===== src/rtl/output_sequencer.sv =====
// Buffers control-unit words in a small FIFO and issues one shift_register load per frame.
// Optional OUTPUT_SEQ_PARITY_EN adds a one-cycle PARITY state and the parity_out/parity_valid ports.
module output_sequencer #(
  parameter int DATA_WIDTH = 8,
  parameter int FIFO_DEPTH = 4,
  parameter int GAP_CYCLES = 1
) (
  input  logic                          clk,
  input  logic                          reset,
  input  logic                          in_valid,
  input  logic [DATA_WIDTH-1:0]         in_data,
  input  logic                          overflow_clr,
  output logic                          ser_load,
  output logic [DATA_WIDTH-1:0]         ser_data,
  output logic                          frame_valid,
  output logic                          busy,
  output logic [$clog2(FIFO_DEPTH):0]   fifo_count,
  output logic                          overflow
`ifdef OUTPUT_SEQ_PARITY_EN
  ,
  output logic                          parity_out,
  output logic                          parity_valid
`endif
);

  localparam int AW   = $clog2(FIFO_DEPTH);
  localparam int CMAX = (DATA_WIDTH > GAP_CYCLES) ? DATA_WIDTH : GAP_CYCLES;
  localparam int CW   = $clog2(CMAX) + 1;
  localparam logic [CW-1:0] LAST_BIT = CW'(DATA_WIDTH - 1);
  localparam logic [CW-1:0] LAST_GAP = CW'((GAP_CYCLES > 0) ? GAP_CYCLES - 1 : 0);
  localparam logic [AW:0]   FULL_CNT = (AW+1)'(FIFO_DEPTH);
  localparam logic [AW:0]   CNT_ONE  = (AW+1)'(1);

  typedef enum logic [1:0] {
    IDLE,
    SHIFT,
`ifdef OUTPUT_SEQ_PARITY_EN
    PARITY,
`endif
    GAP
  } state_t;

  logic [DATA_WIDTH-1:0] mem [FIFO_DEPTH];
  logic [AW-1:0]         wr_ptr;
  logic [AW-1:0]         rd_ptr;
  logic [CW-1:0]         cnt;
  state_t                state;
  logic                  pop;
  logic                  push_ok;
  logic                  drop;
  logic [AW:0]           count_nxt;

  // A pop frees a slot in the same cycle, so a full FIFO still accepts a push while IDLE pops.
  always_comb begin
    pop       = (state == IDLE) && (fifo_count != '0);
    push_ok   = in_valid && ((fifo_count != FULL_CNT) || pop);
    drop      = in_valid && !push_ok;
    count_nxt = fifo_count;
    if (push_ok && !pop)
      count_nxt = fifo_count + CNT_ONE;
    else if (pop && !push_ok)
      count_nxt = fifo_count - CNT_ONE;
  end

  always_ff @(posedge clk) begin
    if (push_ok)
      mem[wr_ptr] <= in_data;
  end

  always_ff @(posedge clk or negedge reset) begin
    if (!reset) begin
      wr_ptr     <= '0;
      rd_ptr     <= '0;
      fifo_count <= '0;
      overflow   <= 1'b0;
    end else begin
      if (push_ok)
        wr_ptr <= wr_ptr + AW'(1);
      if (pop)
        rd_ptr <= rd_ptr + AW'(1);
      fifo_count <= count_nxt;
      if (drop)
        overflow <= 1'b1;
      else if (overflow_clr)
        overflow <= 1'b0;
    end
  end

  // frame_valid trails the SHIFT state by one cycle so it covers the cycles after the load pulse.
  always_ff @(posedge clk or negedge reset) begin
    if (!reset) begin
      state        <= IDLE;
      cnt          <= '0;
      ser_load     <= 1'b0;
      ser_data     <= '0;
      frame_valid  <= 1'b0;
      busy         <= 1'b0;
`ifdef OUTPUT_SEQ_PARITY_EN
      parity_out   <= 1'b0;
      parity_valid <= 1'b0;
`endif
    end else begin
      ser_load    <= 1'b0;
      frame_valid <= (state == SHIFT);
      busy        <= 1'b1;
`ifdef OUTPUT_SEQ_PARITY_EN
      parity_out   <= 1'b0;
      parity_valid <= 1'b0;
`endif
      case (state)
        IDLE: begin
          if (pop) begin
            ser_load <= 1'b1;
            ser_data <= mem[rd_ptr];
            cnt      <= '0;
            state    <= SHIFT;
          end else begin
            busy <= push_ok;
          end
        end
        SHIFT: begin
          cnt <= cnt + CW'(1);
          if (cnt == LAST_BIT) begin
            cnt <= '0;
`ifdef OUTPUT_SEQ_PARITY_EN
            state <= PARITY;
`else
            if (GAP_CYCLES == 0) begin
              state <= IDLE;
              busy  <= (count_nxt != '0);
            end else begin
              state <= GAP;
            end
`endif
          end
        end
`ifdef OUTPUT_SEQ_PARITY_EN
        PARITY: begin
          parity_valid <= 1'b1;
          parity_out   <= ^ser_data;
          cnt          <= '0;
          if (GAP_CYCLES == 0) begin
            state <= IDLE;
            busy  <= (count_nxt != '0);
          end else begin
            state <= GAP;
          end
        end
`endif
        GAP: begin
          cnt <= cnt + CW'(1);
          if (cnt == LAST_GAP) begin
            cnt   <= '0;
            state <= IDLE;
            busy  <= (count_nxt != '0);
          end
        end
        default: state <= IDLE;
      endcase
    end
  end

endmodule


===== config.mk =====
export PLATFORM = ihp-sg13g2
export DESIGN_NAME = output_sequencer
export DESIGN_NICKNAME = d
export VERILOG_FILES = /design/src/rtl/output_sequencer.sv
export SDC_FILE = /design/constraint.sdc
export NUM_CORES = 1
export LEC_CHECK = 0
export BUFFER_PORTS_ARGS = -buffer_cell sg13g2_buf_1
export CORE_UTILIZATION = 55
export DETAILED_ROUTE_END_ITERATION = 8
export GPL_ROUTABILITY_DRIVEN = 1
export PLACE_DENSITY = 0.78
export SYNTH_ARGS = -nofsm -noshare
export SYNTH_HDL_FRONTEND = slang
export SYNTH_SLANG_ARGS = --single-unit

===== constraint.sdc =====
create_clock -name clk -period 2.55 [get_ports clk]
set_clock_uncertainty 0.15 [all_clocks]
set_input_delay 0.765 -clock clk [delete_from_list [all_inputs] [get_ports clk]]
set_output_delay 0.765 -clock clk [all_outputs]
set_load 0.005 [all_outputs]

===== ihp-sg13g2_excerpts/config.mk =====
# From ihp-sg13g2/config.mk (excerpt)
# The design's config.mk overrides what is set with ?=.
export DONT_USE_CELLS += \
sg13g2_lgcp_1 \
sg13g2_sighold \
sg13g2_slgcp_1 \
sg13g2_dfrbp_2
export CORE_MARGIN ?= 17.5
export PLACE_DENSITY ?= 0.65
export MIN_ROUTING_LAYER    ?= Metal2
export MAX_ROUTING_LAYER    ?= Metal5

===== ihp-sg13g2_excerpts/tech.lef =====
# From ihp-sg13g2/lef/sg13g2_tech.lef (excerpt)
LAYER Metal1
  TYPE ROUTING ;
  DIRECTION HORIZONTAL ;
  PITCH 0.42 ;
  WIDTH 0.16 ;
END Metal1
LAYER Metal2
  TYPE ROUTING ;
  DIRECTION VERTICAL ;
  PITCH 0.48 ;
  WIDTH 0.20 ;
END Metal2
LAYER Metal3
  TYPE ROUTING ;
  DIRECTION HORIZONTAL ;
  PITCH 0.42 ;
  WIDTH 0.20 ;
END Metal3
LAYER Metal4
  TYPE ROUTING ;
  DIRECTION VERTICAL ;
  PITCH 0.48 ;
  WIDTH 0.20 ;
END Metal4
LAYER Metal5
  TYPE ROUTING ;
  DIRECTION HORIZONTAL ;
  PITCH 0.42 ;
  WIDTH 0.20 ;
END Metal5
# From ihp-sg13g2/lef/sg13g2_stdcell.lef (excerpt)
SITE CoreSite
  CLASS CORE ;
  SIZE 0.48 BY 3.78 ;
END CoreSite

===== ihp-sg13g2_excerpts/setRC.tcl =====
# From ihp-sg13g2/setRC.tcl (excerpt)
# kohm/um and pF/um, for estimates until the routed wires are extracted.
set_layer_rc -layer Metal2 -resistance 2.53519E-03 -capacitance 1.69121E-04
set_layer_rc -layer Metal3 -resistance 1.54329E-03 -capacitance 1.82832E-04
set_layer_rc -layer Metal4 -resistance 6.31424E-04 -capacitance 1.66454E-04
set_layer_rc -layer Metal5 -resistance 6.84051E-04 -capacitance 8.57431E-05
set_wire_rc -signal -resistance 2.07259E-03 -capacitance 1.73072E-04
set_wire_rc -clock -resistance 2.48603E-03 -capacitance 1.44812E-04

===== ihp-sg13g2_excerpts/cells.lib =====
/* Excerpt of the cell library that the flow read, with its values unchanged. It holds, for a
   selection of cell families, the type with the most instances after synthesis of run 1. Some cells
   of the worst setup path after synthesis of run 1 are included. Delay tables are given for some
   arcs of that path, cut to the rows and columns near its slews and loads. Where several tables fit
   an arc's edges, the slowest sets its delay; tables that set no delay on this path are left out.
   Everything else is left out. */
/* ihp-sg13g2/lib/sg13g2_stdcell_typ_1p20V_25C.lib */
library (sg13g2_stdcell_typ_1p20V_25C) {
  delay_model : table_lookup;
  capacitive_load_unit (1,pf);
  leakage_power_unit : "1pW";
  time_unit : "1ns";
  voltage_unit : "1V";
  nom_temperature : 25;
  nom_voltage : 1.2;
  operating_conditions (sg13g2_stdcell_typ_1p20V_25C) {
    process : 1;
    temperature : 25;
    voltage : 1.2;
  }
  lu_table_template (TIMING_DELAY_7x7ds1) {
    variable_1 : input_net_transition;
    variable_2 : total_output_net_capacitance;
  }
  cell (sg13g2_buf_1) {
    area : 7.2576;
    pin (X) {
      direction : "output";
      function : "A";
      timing () {
        related_pin : "A";
        timing_sense : positive_unate;
        timing_type : combinational;
        cell_rise (TIMING_DELAY_7x7ds1) {
          index_1 ("0.0186, 0.0966");
          index_2 ("0.001, 0.0234, 0.039, 0.0648");
          values ( \
            "0.0497009, 0.115315, 0.158891, 0.230819", \
            "0.0829743, 0.149228, 0.192875, 0.26469" \
          );
        }
      }
    }
    pin (A) {
      direction : "input";
      capacitance : 0.00226339;
    }
  }
  cell (sg13g2_buf_4) {
    area : 14.5152;
    pin (X) {
      direction : "output";
      function : "A";
      timing () {
        related_pin : "A";
        timing_sense : positive_unate;
        timing_type : combinational;
        cell_fall (TIMING_DELAY_7x7ds1) {
          index_1 ("0.0186, 0.0966");
          index_2 ("0.001, 0.0936");
          values ( \
            "0.0624446, 0.126646", \
            "0.0998451, 0.165055" \
          );
        }
      }
    }
    pin (A) {
      direction : "input";
      capacitance : 0.00370215;
    }
  }
  cell (sg13g2_dfrbpq_1) {
    area : 48.9888;
    cell_leakage_power : 510.516;
    pin (Q) {
      direction : "output";
      function : "IQ";
    }
    pin (CLK) {
      direction : "input";
      capacitance : 0.00276968;
    }
    pin (D) {
      direction : "input";
      capacitance : 0.00141962;
    }
    pin (RESET_B) {
      direction : "input";
      capacitance : 0.00508666;
    }
    ff (IQ,IQN) {
      clear : "RESET_B'";
      clocked_on : "CLK";
      next_state : "D";
    }
  }
  cell (sg13g2_mux2_1) {
    area : 18.144;
    cell_leakage_power : 246.339;
    pin (X) {
      direction : "output";
      function : "(!S*A0)+(S*A1)";
      timing () {
        related_pin : "S";
        timing_sense : negative_unate;
        timing_type : combinational;
        when : "(A0 * !A1)";
        cell_rise (TIMING_DELAY_7x7ds1) {
          index_1 ("0.0186, 0.0966");
          index_2 ("0.001, 0.0234");
          values ( \
            "0.115562, 0.184804", \
            "0.148863, 0.218209" \
          );
        }
      }
    }
    pin (A0) {
      direction : "input";
      capacitance : 0.00278055;
    }
    pin (A1) {
      direction : "input";
      capacitance : 0.00288461;
    }
    pin (S) {
      direction : "input";
      capacitance : 0.00505031;
    }
  }
  cell (sg13g2_nand2_1) {
    area : 7.2576;
    cell_leakage_power : 81.2456;
    pin (Y) {
      direction : "output";
      function : "!(A*B)";
    }
    pin (A) {
      direction : "input";
      capacitance : 0.00288593;
    }
    pin (B) {
      direction : "input";
      capacitance : 0.00297812;
    }
  }
  cell (sg13g2_nand4_1) {
    area : 10.8864;
    pin (Y) {
      direction : "output";
      function : "!(A*B*C*D)";
      timing () {
        related_pin : "B";
        timing_sense : negative_unate;
        timing_type : combinational;
        cell_fall (TIMING_DELAY_7x7ds1) {
          index_1 ("0.0966, 0.174");
          index_2 ("0.001, 0.0234");
          values ( \
            "0.0971045, 0.281225", \
            "0.115536, 0.311595" \
          );
        }
      }
    }
    pin (A) {
      direction : "input";
      capacitance : 0.00287103;
    }
    pin (B) {
      direction : "input";
      capacitance : 0.00301034;
    }
    pin (C) {
      direction : "input";
      capacitance : 0.00302907;
    }
    pin (D) {
      direction : "input";
      capacitance : 0.00299934;
    }
  }
  cell (sg13g2_nor2_1) {
    area : 7.2576;
    cell_leakage_power : 82.9235;
    pin (Y) {
      direction : "output";
      function : "!(A+B)";
    }
    pin (A) {
      direction : "input";
      capacitance : 0.00304068;
    }
    pin (B) {
      direction : "input";
      capacitance : 0.00291906;
    }
  }
  cell (sg13g2_o21ai_1) {
    area : 9.072;
    cell_leakage_power : 126.64;
    pin (Y) {
      direction : "output";
      function : "!((A1+A2)*B1)";
    }
    pin (A1) {
      direction : "input";
      capacitance : 0.00337155;
    }
    pin (A2) {
      direction : "input";
      capacitance : 0.0033406;
    }
    pin (B1) {
      direction : "input";
      capacitance : 0.00320963;
    }
  }
}

; ---- After elaboration in Yosys (flattened, before gate mapping)
; Memory sizes are Yosys's and may differ from the RTL's. A register that Yosys moved wholly into a read port is not among the register bits.
; Index checks and enable logic that the tools add are counted.
[classes]
n_addsub = 5
n_eq_ne = 7
muxes = 19
n_reduce_logical = 18
[op_table]
columns = op, n
row1 = two-way mux 4 bit, 3
row2 = case mux 4 bit (3 select lines), 1
row3 = nonzero test 3 bit, 3
row4 = two-way mux 1 bit, 8
row5 = two-way mux 2 bit, 3
row6 = two-way mux 3 bit, 2
row7 = case mux 2 bit (3 select lines), 1
row8 = logical AND 1 bit, 5
row9 = adder 2 x 1 -> 2 bit (second input constant), 2
row10 = adder 4 x 1 -> 4 bit (second input constant), 1
row11 = equality test 4 x 3 -> 1 bit (second input constant), 1
row12 = logical NOT 4 bit, 1
row13 = inequality test 2 bit (second input constant), 2
row14 = AND reduction 2 bit, 2
row15 = adder 3 x 1 -> 3 bit (second input constant), 1
row16 = logical NOT 1 bit, 3
row17 = inequality test 3 bit (second input constant), 1
row18 = AND reduction 3 bit, 1
row19 = subtractor 3 x 1 -> 3 bit (second input constant), 1
row20 = equality test 2 x 1 -> 1 bit (second input constant), 1
row21 = equality test 2 bit (second input constant), 1
row22 = logical NOT 2 bit, 1
row23 = inequality test 2 x 1 -> 1 bit (second input constant), 1
row24 = case mux 1 bit (2 select lines), 1
row25 = 2 further kinds, 2
[word_totals]
register_bits = 17
ramBits = 32
in_bits = 12
output_inout_bits = 15
elab_cells = 59
mem_count = 1
[memory_table]
columns = memory, words, word_bits, rd, rd_ports_with_merged_regs, write_ports, line_no
row1 = mem, 4, 8, 1, 1, 1, 43  ; logic [DATA_WIDTH-1:0] mem [FIFO_DEPTH];

; ---- Depth between registers and ports, before layout
; Gate-level depths: netlist of run 1.
[logic_depth]
word_depth = 11
depth_mapped = 6
depth_no_buf = 4

; ---- Worst setup path before layout of run 1
; Ideal clock, no wire load.
[synth_timing]
kind = input-to-reg
from = in in_valid
to = mem mem[2][0]
setup_time_ns = 0.118
arrival_time_ns = 1.289
required_time_ns = 2.282
slack_ns = 0.993
stages = 4
n_path_buf = 2
cell_sequence = buf_1 nand4_1 buf_4 mux2_1
[synth_between]
elab_chain_len = 3
[synth_lines]
columns = element, line_no
row1 = "start, declared", 10  ; input logic in_valid,
row2 = logical AND 1 bit, 56  ; push_ok = in_valid && ((fifo_count != FULL_CNT) || pop);
row3 = two-way mux 1 bit, 66  ; if (push_ok)
row4 = two-way mux 1 bit (implied by the code), 67  ; mem[wr_ptr] <= in_data;
row5 = "end, declared", 43
; No other way between the ends.

; ---- Worst setup path in the final report of run 1
[layout_timing]
from = reg fifo_count[1]
to = mem mem[2][2]
[layout_between]
elab_chain_len = 6
elab_cells_between_ends = 7
classes_between = eq/ne: 1 / mux: 2 / reduce/logical: 4
[layout_lines]
columns = element, line_no
row1 = "start, declared", 17  ; output logic [$clog2(FIFO_DEPTH):0] fifo_count,
row2 = "start signal, assigned", 81  ; fifo_count <= count_nxt;
row3 = nonzero test 3 bit, 55  ; pop = (state == IDLE) && (fifo_count != '0);
row4 = logical AND 1 bit, 55
row5 = logical OR 1 bit (*), 56
row6 = logical AND 1 bit (*), 56
row7 = two-way mux 1 bit (*), 66
row8 = two-way mux 1 bit (implied by the code) (*), 67
; Every way passes the cells marked *; elsewhere a longest branch is shown, timed or not.

; ---- Use of the excerpt's cells after synthesis of run 1
[synth_cells_by_type]
columns = cell_type, n, total_area_um2
row1 = dfrbpq_1, 57, 2792.4
row2 = mux2_1, 40, 725.8
row3 = o21ai_1, 9, 81.6
row4 = nor2_1, 7, 50.8
row5 = nand2_1, 6, 43.5
row6 = nand4_1, 4, 43.5
row7 = buf_1, 4, 29.0
row8 = buf_4, 3, 43.5
row9 = other types (23), 67, 945.2
row10 = total, 197, 4755.4

; ---- Cell delays on the worst setup path before layout of run 1
; Ideal clock, no wire load.
[synth_path_start]
kind = input-to-reg
input_arrival_ns = 0.7650
[synth_path_arcs]
columns = cell_type, arc, edges, in_slew_ns, fanout, load_pF, arc_delay_ns, t_out_ns
row1 = buf_1, A to X, rise to rise, 0.0000, 10, 0.0346, 0.1386, 0.9036
row2 = nand4_1, B to Y, rise to fall, 0.1489, 1, 0.0036, 0.1314, 1.0350
row3 = buf_4, A to X, fall to fall, 0.0918, 8, 0.0400, 0.1250, 1.1600
row4 = mux2_1, S to X, fall to rise, 0.0466, 1, 0.0014, 0.1288, 1.2888
[synth_path_end]
arrival_time_ns = 1.2888
required_time_ns = 2.2822
slack_ns = 0.9934

==> summary.md, run 1 <==
| Metric | Value |
|---|---|
| Largest net degree at the start of global routing | 17 |
| Via Count | roughly 1,600 |
| Tap cells | 0 |
| Peak supply drop | between 4 and 5 mV |
| Max Cap Violations | 0 |
| Initial Utilization | between 50 and 60% |
| Vias per cell | a little under 6 |
| Routed WL | between 6000 and 7000 um |
| Vias in the first global route | 1,759 |
| Synth Instances | approximately 200 |
| HP Class | flip-flop to flip-flop |
| Initial antenna violation count | 0 |
| Register bit count reported by yosys | 57 |
| Power Dens Cells | 660 nW/um2 |
| Placed cell area | a little over 5000 um2 |
| Core box area | 8400 um2 |
| Global routing's busiest layer | Metal2 |
| Synth unique cells | 31 |
| Hold Vio Cnt, Final | 0 |
| Placed instance count | 255 |
| Postcts setup bufs | 0 |
| Total congestion overflow | 0 |
| Startpoint types | flip-flop |
| Metal2 Usage GRT | 17.0% |
| Final setup viols | 0 |
| Worst path required time | 2.60 ns |
| Post-synth top flop | dfrbpq_1 |
| Leakage | around 0.21 uW |
| Total GRT Usage | 6.56% |
| Dominant cell type by area after synthesis | dfrbpq_1 |
| RSZ-0062 raised after global routing | no |
| Share of cells above drive strength 1 | under 10% |
| Hold-fix buffers, CTS | 0 |
| CTS sink count | 57 |
| Worst skew pair latency | 0.33 ns |
| Fmax | between 500 and 600 MHz |
| Fin nets | between 200 and 300 |
| Pre-antenna DRT Iters | 4 |
| CTS resizes | 0 |
| Post-synth top cells | dfrbpq_1 (57), mux2_1 (40), o21ai_1 (9) |
| Synth top area share | 58.7% |
| Port Buffers | 26 |
| Setup_tns | 0 ns |
| Final period util | slightly below 70% |
| Slew HR | about 69% |
| Slew Limit Fails | 0 |
| Clk buf depth | 2 |
| WP data arrival | 1.83 ns |
| Crit end category | flip-flop |
| Die height | between 100 and 150 um |
| Initial DRC count | 93 |
| Syn_area_per_cell | 24.1 um2 |
| Clk pin slew, worst setup/hold paths | around 0.03 ns |
| Die ar. | 16,400 um2 |
| Synth area leaders | dfrbpq_1 (59%), mux2_1 (15%), mux4_1 (6.4%) |
| Antenna diode count | 0 |
| WL/cell | 24.7 um |
| CP Max Fanout | 8 |
| First-pass GRT wire length | roughly 11,000 um |
| Row cnt | 24 |
| Fin cells | ~280 |
| H-tree levels | 4 |
| Metal4 Usage GRT | 0% |
| Max-fanout violation count | 1 |
| Fillers | a little under 400 |
| Outcome | finished, violations left |
| Area grow syn2layout | 16.7% |
| Core Util, Final | about two thirds |
| Fin crit period | ~1.8 ns |
| Metal3 track demand over resource | about a tenth |
| Ports | 27 |
| RePlAce Congestion | about 0.47 |
| Mapped Area | 4760 um2 |
| Die X-Extent | ~130 um |
| R2r setup slk | about 0.8 ns |
| Num CTS Buffers | 17 |
| Register area share after synthesis | roughly three fifths |
| Worst slew pin tran | between 0.7 and 0.8 ns |
| Antenna viol nets, final | 0 |
| Root Driver | buf_4 |
| CTS tree | built |
| Yosys warning count | 1 |
| Failing checks | fanout limit |
| Critical path class | flip-flop to flip-flop |
| Dpl hpwl | 5010 um |
| Top-count cell post-synth | dfrbpq_1 |
| Final Cell Area | 5550 um2 |
| Drc violations | 0 |
## critical path, cell delays in order (launching register included)
cell	delay [ns]
dfrbpq_1	0.19
buf_1	0.16
nor2_1	0.08
nand3_1	0.12
nand4_1	0.67
mux2_1	0.27
## layer usage
| metal | part of all wire (%) | vias up | routed length [um] |
|---|---|---|---|
| Metal4 | 1.1 | 0 | 78 |
| Metal1 | - | 894 | - |
| Metal3 | 43 | 13 | 2950 |
| Metal2 | 56 | 713 | 3880 |
| Metal5 | 0 | - | 0 |
## worst paths after layout
kind	startpoint	endpoint	cells past startpoint
setup / recovery	fifo_count[1]$_DFF_PN0_	mem[2][2]$_DFFE_PP_	5
hold / removal	overflow$_DFFE_PN0P_	overflow$_DFFE_PN0P_	2
setup reg to reg	fifo_count[1]$_DFF_PN0_	mem[2][2]$_DFFE_PP_	5
hold reg to reg	overflow$_DFFE_PN0P_	overflow$_DFFE_PN0P_	2
max in group asynchronous	reset	ser_data[5]$_DFFE_PN0P_	3
min in group asynchronous	reset	fifo_count[0]$_DFF_PN0_	1
## power by group
| part | total (uW) | switching, uW | internal, uW |
|---|---|---|---|
| clock | 735 | 256 | 479 |
| combinational | 943 | 375 | 569 |
| sequential | 1980 | 171 | 1810 |
## through the flow
step	worst slack [ns]	power [uW]	hold slack (ns)
final	0.777	3660	0.146
after global routing	0.617	3860	0.173
after CTS	0.720	3690	0.151
after detailed placement	0.425	2950	0.141
after global placement	0.406	2910	0.139
after floorplan	0.993	2730	0.127
## placed cells by master, fill, tap and decap left out
| cell | instances |
|---|---|
| dfrbpq_1 | 57 |
| mux2_1 | 40 |
| buf_1 | 38 |
| tiehi | 32 |
| buf_8 | 16 |
| inv_1 | 13 |
| o21ai_1 | 9 |
| mux4_1 | 8 |
| nor2_1 | 7 |
| nand2_1 | 6 |
| xnor2_1 | 5 |
| nor3_1 | 5 |
| nand3_1 | 5 |
| nor2b_1 | 4 |
| a21oi_1 | 4 |
| nand4_1 | 4 |
| a221oi_1 | 4 |
| a22oi_1 | 3 |
| nand3b_1 | 3 |
| nand2b_1 | 3 |
| or2_1 | 2 |
| a21o_1 | 2 |
| or2_2 | 1 |
| nor3_2 | 1 |
| and2_1 | 1 |
| and3_1 | 1 |
| or3_1 | 1 |
| and4_1 | 1 |
| xor2_1 | 1 |
| buf_4 | 1 |
| buf_2 | 1 |
## final cells by class
class	count	area, um2	area share, %
Clock buffer	17	392	7.06
Clock inverter	7	38.1	0.687
Inverter	6	32.7	0.589
Multi-Input combinational cell	121	1780	32.0
Sequential cell	57	2790	50.3
Tie cell	32	232	4.19
Timing Repair Buffer	39	285	5.13
## flip-flops by register name, summed over array words and instances (netlist names)
signal	flops
ser_load	1
cnt	4
overflow	1
wr_ptr	2
busy	1
ser_data	8
frame_valid	1
mem	32
fifo_count	3
rd_ptr	2
state	2
## cell families (layout without fill, tap and decap cells)
family,count (synthesis),in the layout,synth area share (%)
muxes,48,48,21.7
DFF,57,57,58.7
other,1,32,0.153
xor gates and xnor gates,6,6,1.83
buffers and inverters,18,69,3.78
and+or+nand+nor,45,45,8.93
AOI/OAI and AO/OA,22,22,4.92
Power figures use the tool's default switching activity.
==> run 2, diff against run 1 <==
- CORE_UTILIZATION: 55 -> 52
- PLACE_DENSITY: 0.78 -> 0.77
- clock period: 2.55 -> 1.45 ns (I/O delays scaled with it)
==> run 2 against run 1 <==
Compared with the run above: the flow still finishes with violations (fanout limit); critical endpoint is now fifo_count[0]; utilization is 0.57 points lower; global-route usage is 0.62 points lower; combinational power is 80% higher.
==> summary.md, run 2 (synthesis gave the netlist of run 1 again) <==
| Metric | Value |
|---|---|
| RSZ-0062 raised after global routing | no |
| Initial antenna violation count | 0 (unchanged) |
| WP data arrival | 0.79 ns (-1.04 ns) |
| Hold worst-path end | overflow$_DFFE_PN0P_ |
| Final setup viols | 0 (unchanged) |
| Slew HR | 89.0% (+20 points) |
| Total congestion overflow | 0 (unchanged) |
| Switch Pwr | 1420 uW (+77%) |
| Clk buf depth | 2 (unchanged) |
| Final Power | 6490 uW (+77%) |
| Root Driver | buf_4 |
| Peak supply drop | 4.86 mV (+9.7%) |
| CTS tree | built |
| Total GRT Usage | 5.94% (-0.62 points) |
| Crit Reg-Reg Endpoint | mem[1][0]$_DFFE_PP_ |
| Row cnt | 24 (unchanged) |
| Switching share of power | 21.9% (about the same) |
| Initial DRC count | 95 (+2.2%) |
| Max FFs per register | 32 (unchanged) |
| Worst R2R Start | state[0]$_DFFE_PN0P_ |
| Antenna diode count | 0 (unchanged) |
| Die X-Extent | 131 um (+2.1%) |
| Setup_tns | 0 ns (unchanged) |
| Vias per cell | 5.77 (-0.57%) |
| Final period util | ~95% |
| Part of the power in combinational logic | 26.2% (+0.4 points) |
| Startpoint types | flip-flop |
| H-tree levels | 4 (unchanged) |
| Core box area | 8620 um2 (+2.6%) |
| RePlAce Congestion | 0.465 (-0.30%) |
| Most frequent cells in the layout | dfrbpq_1 (57), mux2_1 (40), buf_1 (37) |
| Clk pin slew, worst setup/hold paths | 0.03 ns (about the same) |
| Worst skew pair latency | 0.33 ns (about the same) |
| Fillers | 388 (-0.26%) |
| Share of cells above drive strength 1 | 10.1% (+2.9 points) |
| Power Dens Cells | 1150 nW/um2 (+74%) |
| Most common cell after layout, fill and taps aside | dfrbpq_1 |
| Worst r2r path cells | 5 (unchanged) |
| Outcome | finished, violations left |
| R2r setup slk | 0.10 ns (-0.68 ns) |
| Seq pwr share | 53.9% (-0.2 points) |
| Routed WL | 6840 um (-0.91%) |
| Critical path class | flip-flop to output port |
| Most flop-heavy register | mem |
| Via Count | 1,657 (+2.3%) |
| CP Max Fanout | 8 (unchanged) |
| Fin nets | 294 (+2.8%) |
| Fmax | about 730 MHz |
| Postcts setup bufs | 0 (unchanged) |
| Vias in the first global route | 1,790 (+1.8%) |
| Max-fanout violation count | 1 (unchanged) |
| Antenna viol nets, final | 0 (unchanged) |
| Worst path required time | 0.87 ns (-1.73 ns) |
| Hold Crit Depth | 2 (unchanged) |
| Die ar. | 17,100 um2 (+4.2%) |
| Die height | 131 um (+2.1%) |
| Ports | 27 (unchanged) |
| Clock Power Share | 19.9% (-0.2 points) |
| Area grow syn2layout | 18.7% |
| Area of the multi-input gates | 1780 um2 (unchanged) |
| Hold Vio Cnt, Final | 0 (unchanged) |
| Sequential Area | 2790 um2 (unchanged) |
| Max Cap Violations | 0 (unchanged) |
| Fin crit period | ~1.4 ns |
| Initial Utilization | 55.2% (-1.4 points) |
| Hold path startpoint | overflow_clr |
| Dpl hpwl | 4910 um (-2.0%) |
| Biggest regs | mem: 32 flops, ser_data: 8 flops, cnt: 4 flops |
| Tap cells | 0 (unchanged) |
| Failing checks | fanout limit |
| Port Buffers | 26 (unchanged) |
| CTS sink count | 57 (unchanged) |
| Largest net degree at the start of global routing | 17 (unchanged) |
| Crit end category | output port |
| WL/cell | 23.8 um (-3.7%) |
| Slew Limit Fails | 0 (unchanged) |
| Leakage | 0.228 uW (+6.4%) |
| Pre-antenna DRT Iters | 4 (unchanged) |
| First-pass GRT wire length | 11,000 um (-3.1%) |
| Pint | 5060 uW (+77%) |
| Worst slew pin tran | 0.276 ns (-0.503 ns) |
| HP Class | input port to flip-flop |
| Drc violations | 0 (unchanged) |
| Num CTS Buffers | 17 (unchanged) |
run 2: critical path: stages, from the launching register on:
cell and delay [ns]:
dfrbpq_1 0.19, buf_1 0.16, buf_1 0.12
run 2: through the flow:
step	hold WS (ns)	util (%)	area (um2)	instances	setup slack, ns
final	0.0986	65.4	5640	287	0.0760
after global placement	0.128	60.4	5210	263	0.100
after floorplan	0.127	-	4980	228	0.223
after global routing	0.0745	65.4	5640	287	0.0112
after detailed placement	0.139	60.4	5210	263	0.0581
after CTS	0.0885	65.4	5640	287	0.0274
run 2: worst max path at each step:
| stage | from | endpoint | slack (ns) | cells after the start |
|---|---|---|---|---|
| 6_report | fifo_count[0]$_DFF_PN0_ | fifo_count[0] | 0.08 | 2 |
| 5_1_grt | state[0]$_DFFE_PN0P_ | mem[0][2]$_DFFE_PP_ | 0.01 | 5 |
| 4_1_cts | fifo_count[2]$_DFF_PN0_ | fifo_count[2] | 0.03 | 2 |
| 3_5_place_dp | in_valid | busy$_DFF_PN0_ | 0.06 | 6 |
| 3_3_place_gp | in_valid | busy$_DFF_PN0_ | 0.10 | 6 |
| 2_1_floorplan | in_valid | mem[2][0]$_DFFE_PP_ | 0.22 | 4 |
run 2: cell type report:
class	count	share of cell area [%]
Timing Repair Buffer	47	6.72
Multi-Input combinational cell	121	31.5
Inverter	6	0.579
Clock inverter	7	0.675
Tie cell	32	4.12
Clock buffer	17	6.95
Sequential cell	57	49.5
run 2: power groups by stage:
stage | Sequential (uW) | Clock [uW] | Combinational (uW)
2_1_floorplan | 3410 | 0 | 1390
3_3_place_gp | 3510 | 0 | 1660
3_5_place_dp | 3520 | 0 | 1700
4_1_cts | 3510 | 1310 | 1710
5_1_grt | 3570 | 1390 | 1860
6_report | 3500 | 1290 | 1700
run 2: timing repair:
| action | in CTS | in global routing |
|---|---|---|
| resized for setup | 0 | 2 |
| hold buffers | 0 | 0 |
| setup endpoints to repair | 0 | 2 |
run 2: per-layer routing:
layer / wire, um / global-route usage (%) / vias up / share of wire [%]
Metal5: 0 / 0 / - / 0
Metal4: 111 / 0 / 0 / 1.6
Metal3: 2890 / 9.10 / 18 / 42
Metal2: 3840 / 15.5 / 728 / 56
Metal1: - / - / 911 / -
==> run 3, diff against run 2 <==
- RECOVER_POWER: default -> 25
- clock period: 1.45 -> 1.2 ns (I/O delays scaled with it)
==> run 3 against run 2 <==
Compared with the run above: the run still ends with fanout limit unresolved; utilization up 4.1 points; register-to-register slack lost 0.08 ns; setup slack got worse by 0.067 ns; routed wire length increased by 11%; non-clock buffer count grew 22; sequential share of layout area decreased by 2.8 points.
==> summary.md, run 3 (synthesis gave the netlist of run 1 again) <==
| Metric | Value |
|---|---|
| Slew HR | 89.6% (+0.61 points) |
| Total congestion overflow | 0 (unchanged) |
| Delay-heaviest family, CP | flip-flops |
| Hold Vio Cnt, Final | 0 (unchanged) |
| Most frequent cells in the layout | dfrbpq_1 (54), buf_1 (46), mux2_1 (40) |
| Slowest cell on the critical path | dfrbpq_2 |
| Total GRT Usage | 6.44% (+0.49 points) |
| Final Cell Area | 6000 um2 (+6.3%) |
| RePlAce Congestion | 0.466 (about the same) |
| Slew Limit Fails | 0 (unchanged) |
| Fin cells | 309 (+7.7%) |
| Dpl hpwl | 5210 um (+6.2%) |
| Hold-fix buffers, CTS | 0 (unchanged) |
| Ports | 27 (unchanged) |
| Final Power | 8270 uW (+27%) |
| Metal4 wire length | 285 um (+160%) |
| Peak supply drop | 11.7 mV (+140%) |
| Hold Crit Depth | 2 (unchanged) |
| Vias in the first global route | 1,823 (+1.8%) |
| RSZ-0062 raised after global routing | yes |
| DR WL Metal3 | 3030 um (+5.1%) |
| Worst slew pin tran | 0.261 ns (-0.0154 ns) |
| HP Class | input port to flip-flop |
| First-pass GRT wire length | 11,900 um (+8.2%) |
| Critical path class | flip-flop to output port |
| Slowest stage delay, CP | 0.20 ns (about the same) |
| Vias per cell | 5.84 (+1.1%) |
| Startpoint types | flip-flop |
| Antenna diode count | 0 (unchanged) |
| Setup_tns | 0 ns (unchanged) |
| Levels on crit path | 2 (unchanged) |
| CTS tree | built |
| Num CTS Buffers | 17 (unchanged) |
| Most frequent CP cell | buf_8 |
| Placed instance count | 273 (+3.8%) |
| Power Dens Cells | 1380 nW/um2 (+20%) |
| Worst-path cell chain | buf_8, buf_8 |
| Worst r2r path cells | 7 (+2) |
| Antenna viol nets, final | 0 (unchanged) |
| Clk pin slew, worst setup/hold paths | 0.03 ns (about the same) |
| H-tree levels | 4 (unchanged) |
| Fin nets | 316 (+7.5%) |
| Drc violations | 0 (unchanged) |
| Max FFs per register | 32 (unchanged) |
| Most flop-heavy register | mem |
| Die height | 131 um (unchanged) |
| Row cnt | 24 (unchanged) |
| Worst path required time | 0.69 ns (-0.18 ns) |
| CTS sink count | 57 (unchanged) |
| Biggest regs | mem: 32 flops, ser_data: 8 flops, cnt: 4 flops |
| Routed WL | 7610 um (+11%) |
| Final setup viols | 0 (unchanged) |
| Final period util | around 100% |
| Area grow syn2layout | 26.1% |
| Smallest hold slack | 0.0403 ns (-0.0582 ns) |
| Clk buf depth | 2 (unchanged) |
| Worst skew pair latency | 0.33 ns (about the same) |
| DRT Metal2 WL | 4290 um (+12%) |
| Initial Utilization | 55.2% (unchanged) |
| WP data arrival | 0.68 ns (-0.11 ns) |
| Most common cell after layout, fill and taps aside | dfrbpq_1 |
| Die X-Extent | 131 um (unchanged) |
| Initial antenna violation count | 0 (unchanged) |
| Pre-antenna DRT Iters | 4 (unchanged) |
| Largest net degree at the start of global routing | 17 (unchanged) |
| Fmax | 840 MHz |
| Placed cell area | 5350 um2 (+2.7%) |
| Port Buffers | 26 (unchanged) |
| Tap cells | 0 (unchanged) |
| Root Driver | buf_4 |
| Crit end category | output port |
| CP Max Fanout | 2 (-6) |
| Max Cap Violations | 0 (unchanged) |
| Outcome | finished, violations left |
| Share of cells above drive strength 1 | 15.5% (+5.4 points) |
| Via Count | 1,804 (+8.9%) |
| Fin crit period | about 1.2 ns |
| Worst Path Buf+Inv | 2 (unchanged) |
| Max-fanout violation count | 1 (unchanged) |
| Initial DRC count | 146 (+54%) |
| WL/cell | 24.6 um (+3.4%) |
| Die ar. | 17,100 um2 (unchanged) |
| Failing checks | fanout limit |
| Core box area | 8620 um2 (unchanged) |
| Leakage | 0.210 uW (-7.6%) |
==> run 3: repair_timing <==
item,4_1_cts,5_1_grt
setup endpoints to repair,5,47
setup buffers,5,9
pin swaps,1,10
resized for setup,14,13
cloned,0,0
==> run 3: cell type report <==
class / count / area (um2)
multi-input cells: 121 / 1790
tie cells: 32 / 232
inverters: 6 / 32.7
repair buffers: 69 / 715
flip-flops and latches: 57 / 2800
clock buffers: 17 / 392
fillers: 379 / 2620
clock inverters: 7 / 38.1
==> run 3: power by group <==
part / switching (uW) / internal [uW] / total (uW)
combinational: 916 / 1550 / 2470
sequential: 377 / 3850 / 4230
clock: 550 / 1020 / 1570
total: 1840 / 6420 / 8270
==> run 3: final timing paths <==
kind	start	to	slack (ns)
min reg2reg	wr_ptr[1]$_DFFE_PN0P_	wr_ptr[1]$_DFFE_PN0P_	0.16
min	overflow_clr	overflow$_DFFE_PN0P_	0.04
max in group asynchronous	reset	frame_valid$_DFF_PN0_	0.28
max	fifo_count[0]$_DFF_PN0_	fifo_count[0]	0.009
min in group asynchronous	reset	ser_data[5]$_DFFE_PN0P_	0.08
max reg2reg	fifo_count[1]$_DFF_PN0_	busy$_DFF_PN0_	0.02
==> run 3: per-stage QoR <==
step                      setup WS, ns  utilization, %
after CTS                      0.00131            68.2
after global placement       -0.000706            62.0
after floorplan                 0.0195               -
after detailed placement       -0.0287            62.0
final                          0.00902            69.6
after global routing           -0.0757            69.6
==> run 3: layer usage <==
metal / global-route usage (%) / up-vias / share of wire (%)
Metal1: - / 951 / -
Metal2: 17.8 / 803 / 56
Metal3: 9.08 / 50 / 40
Metal4: 0 / 0 / 3.7
Metal5: 0 / - / 0
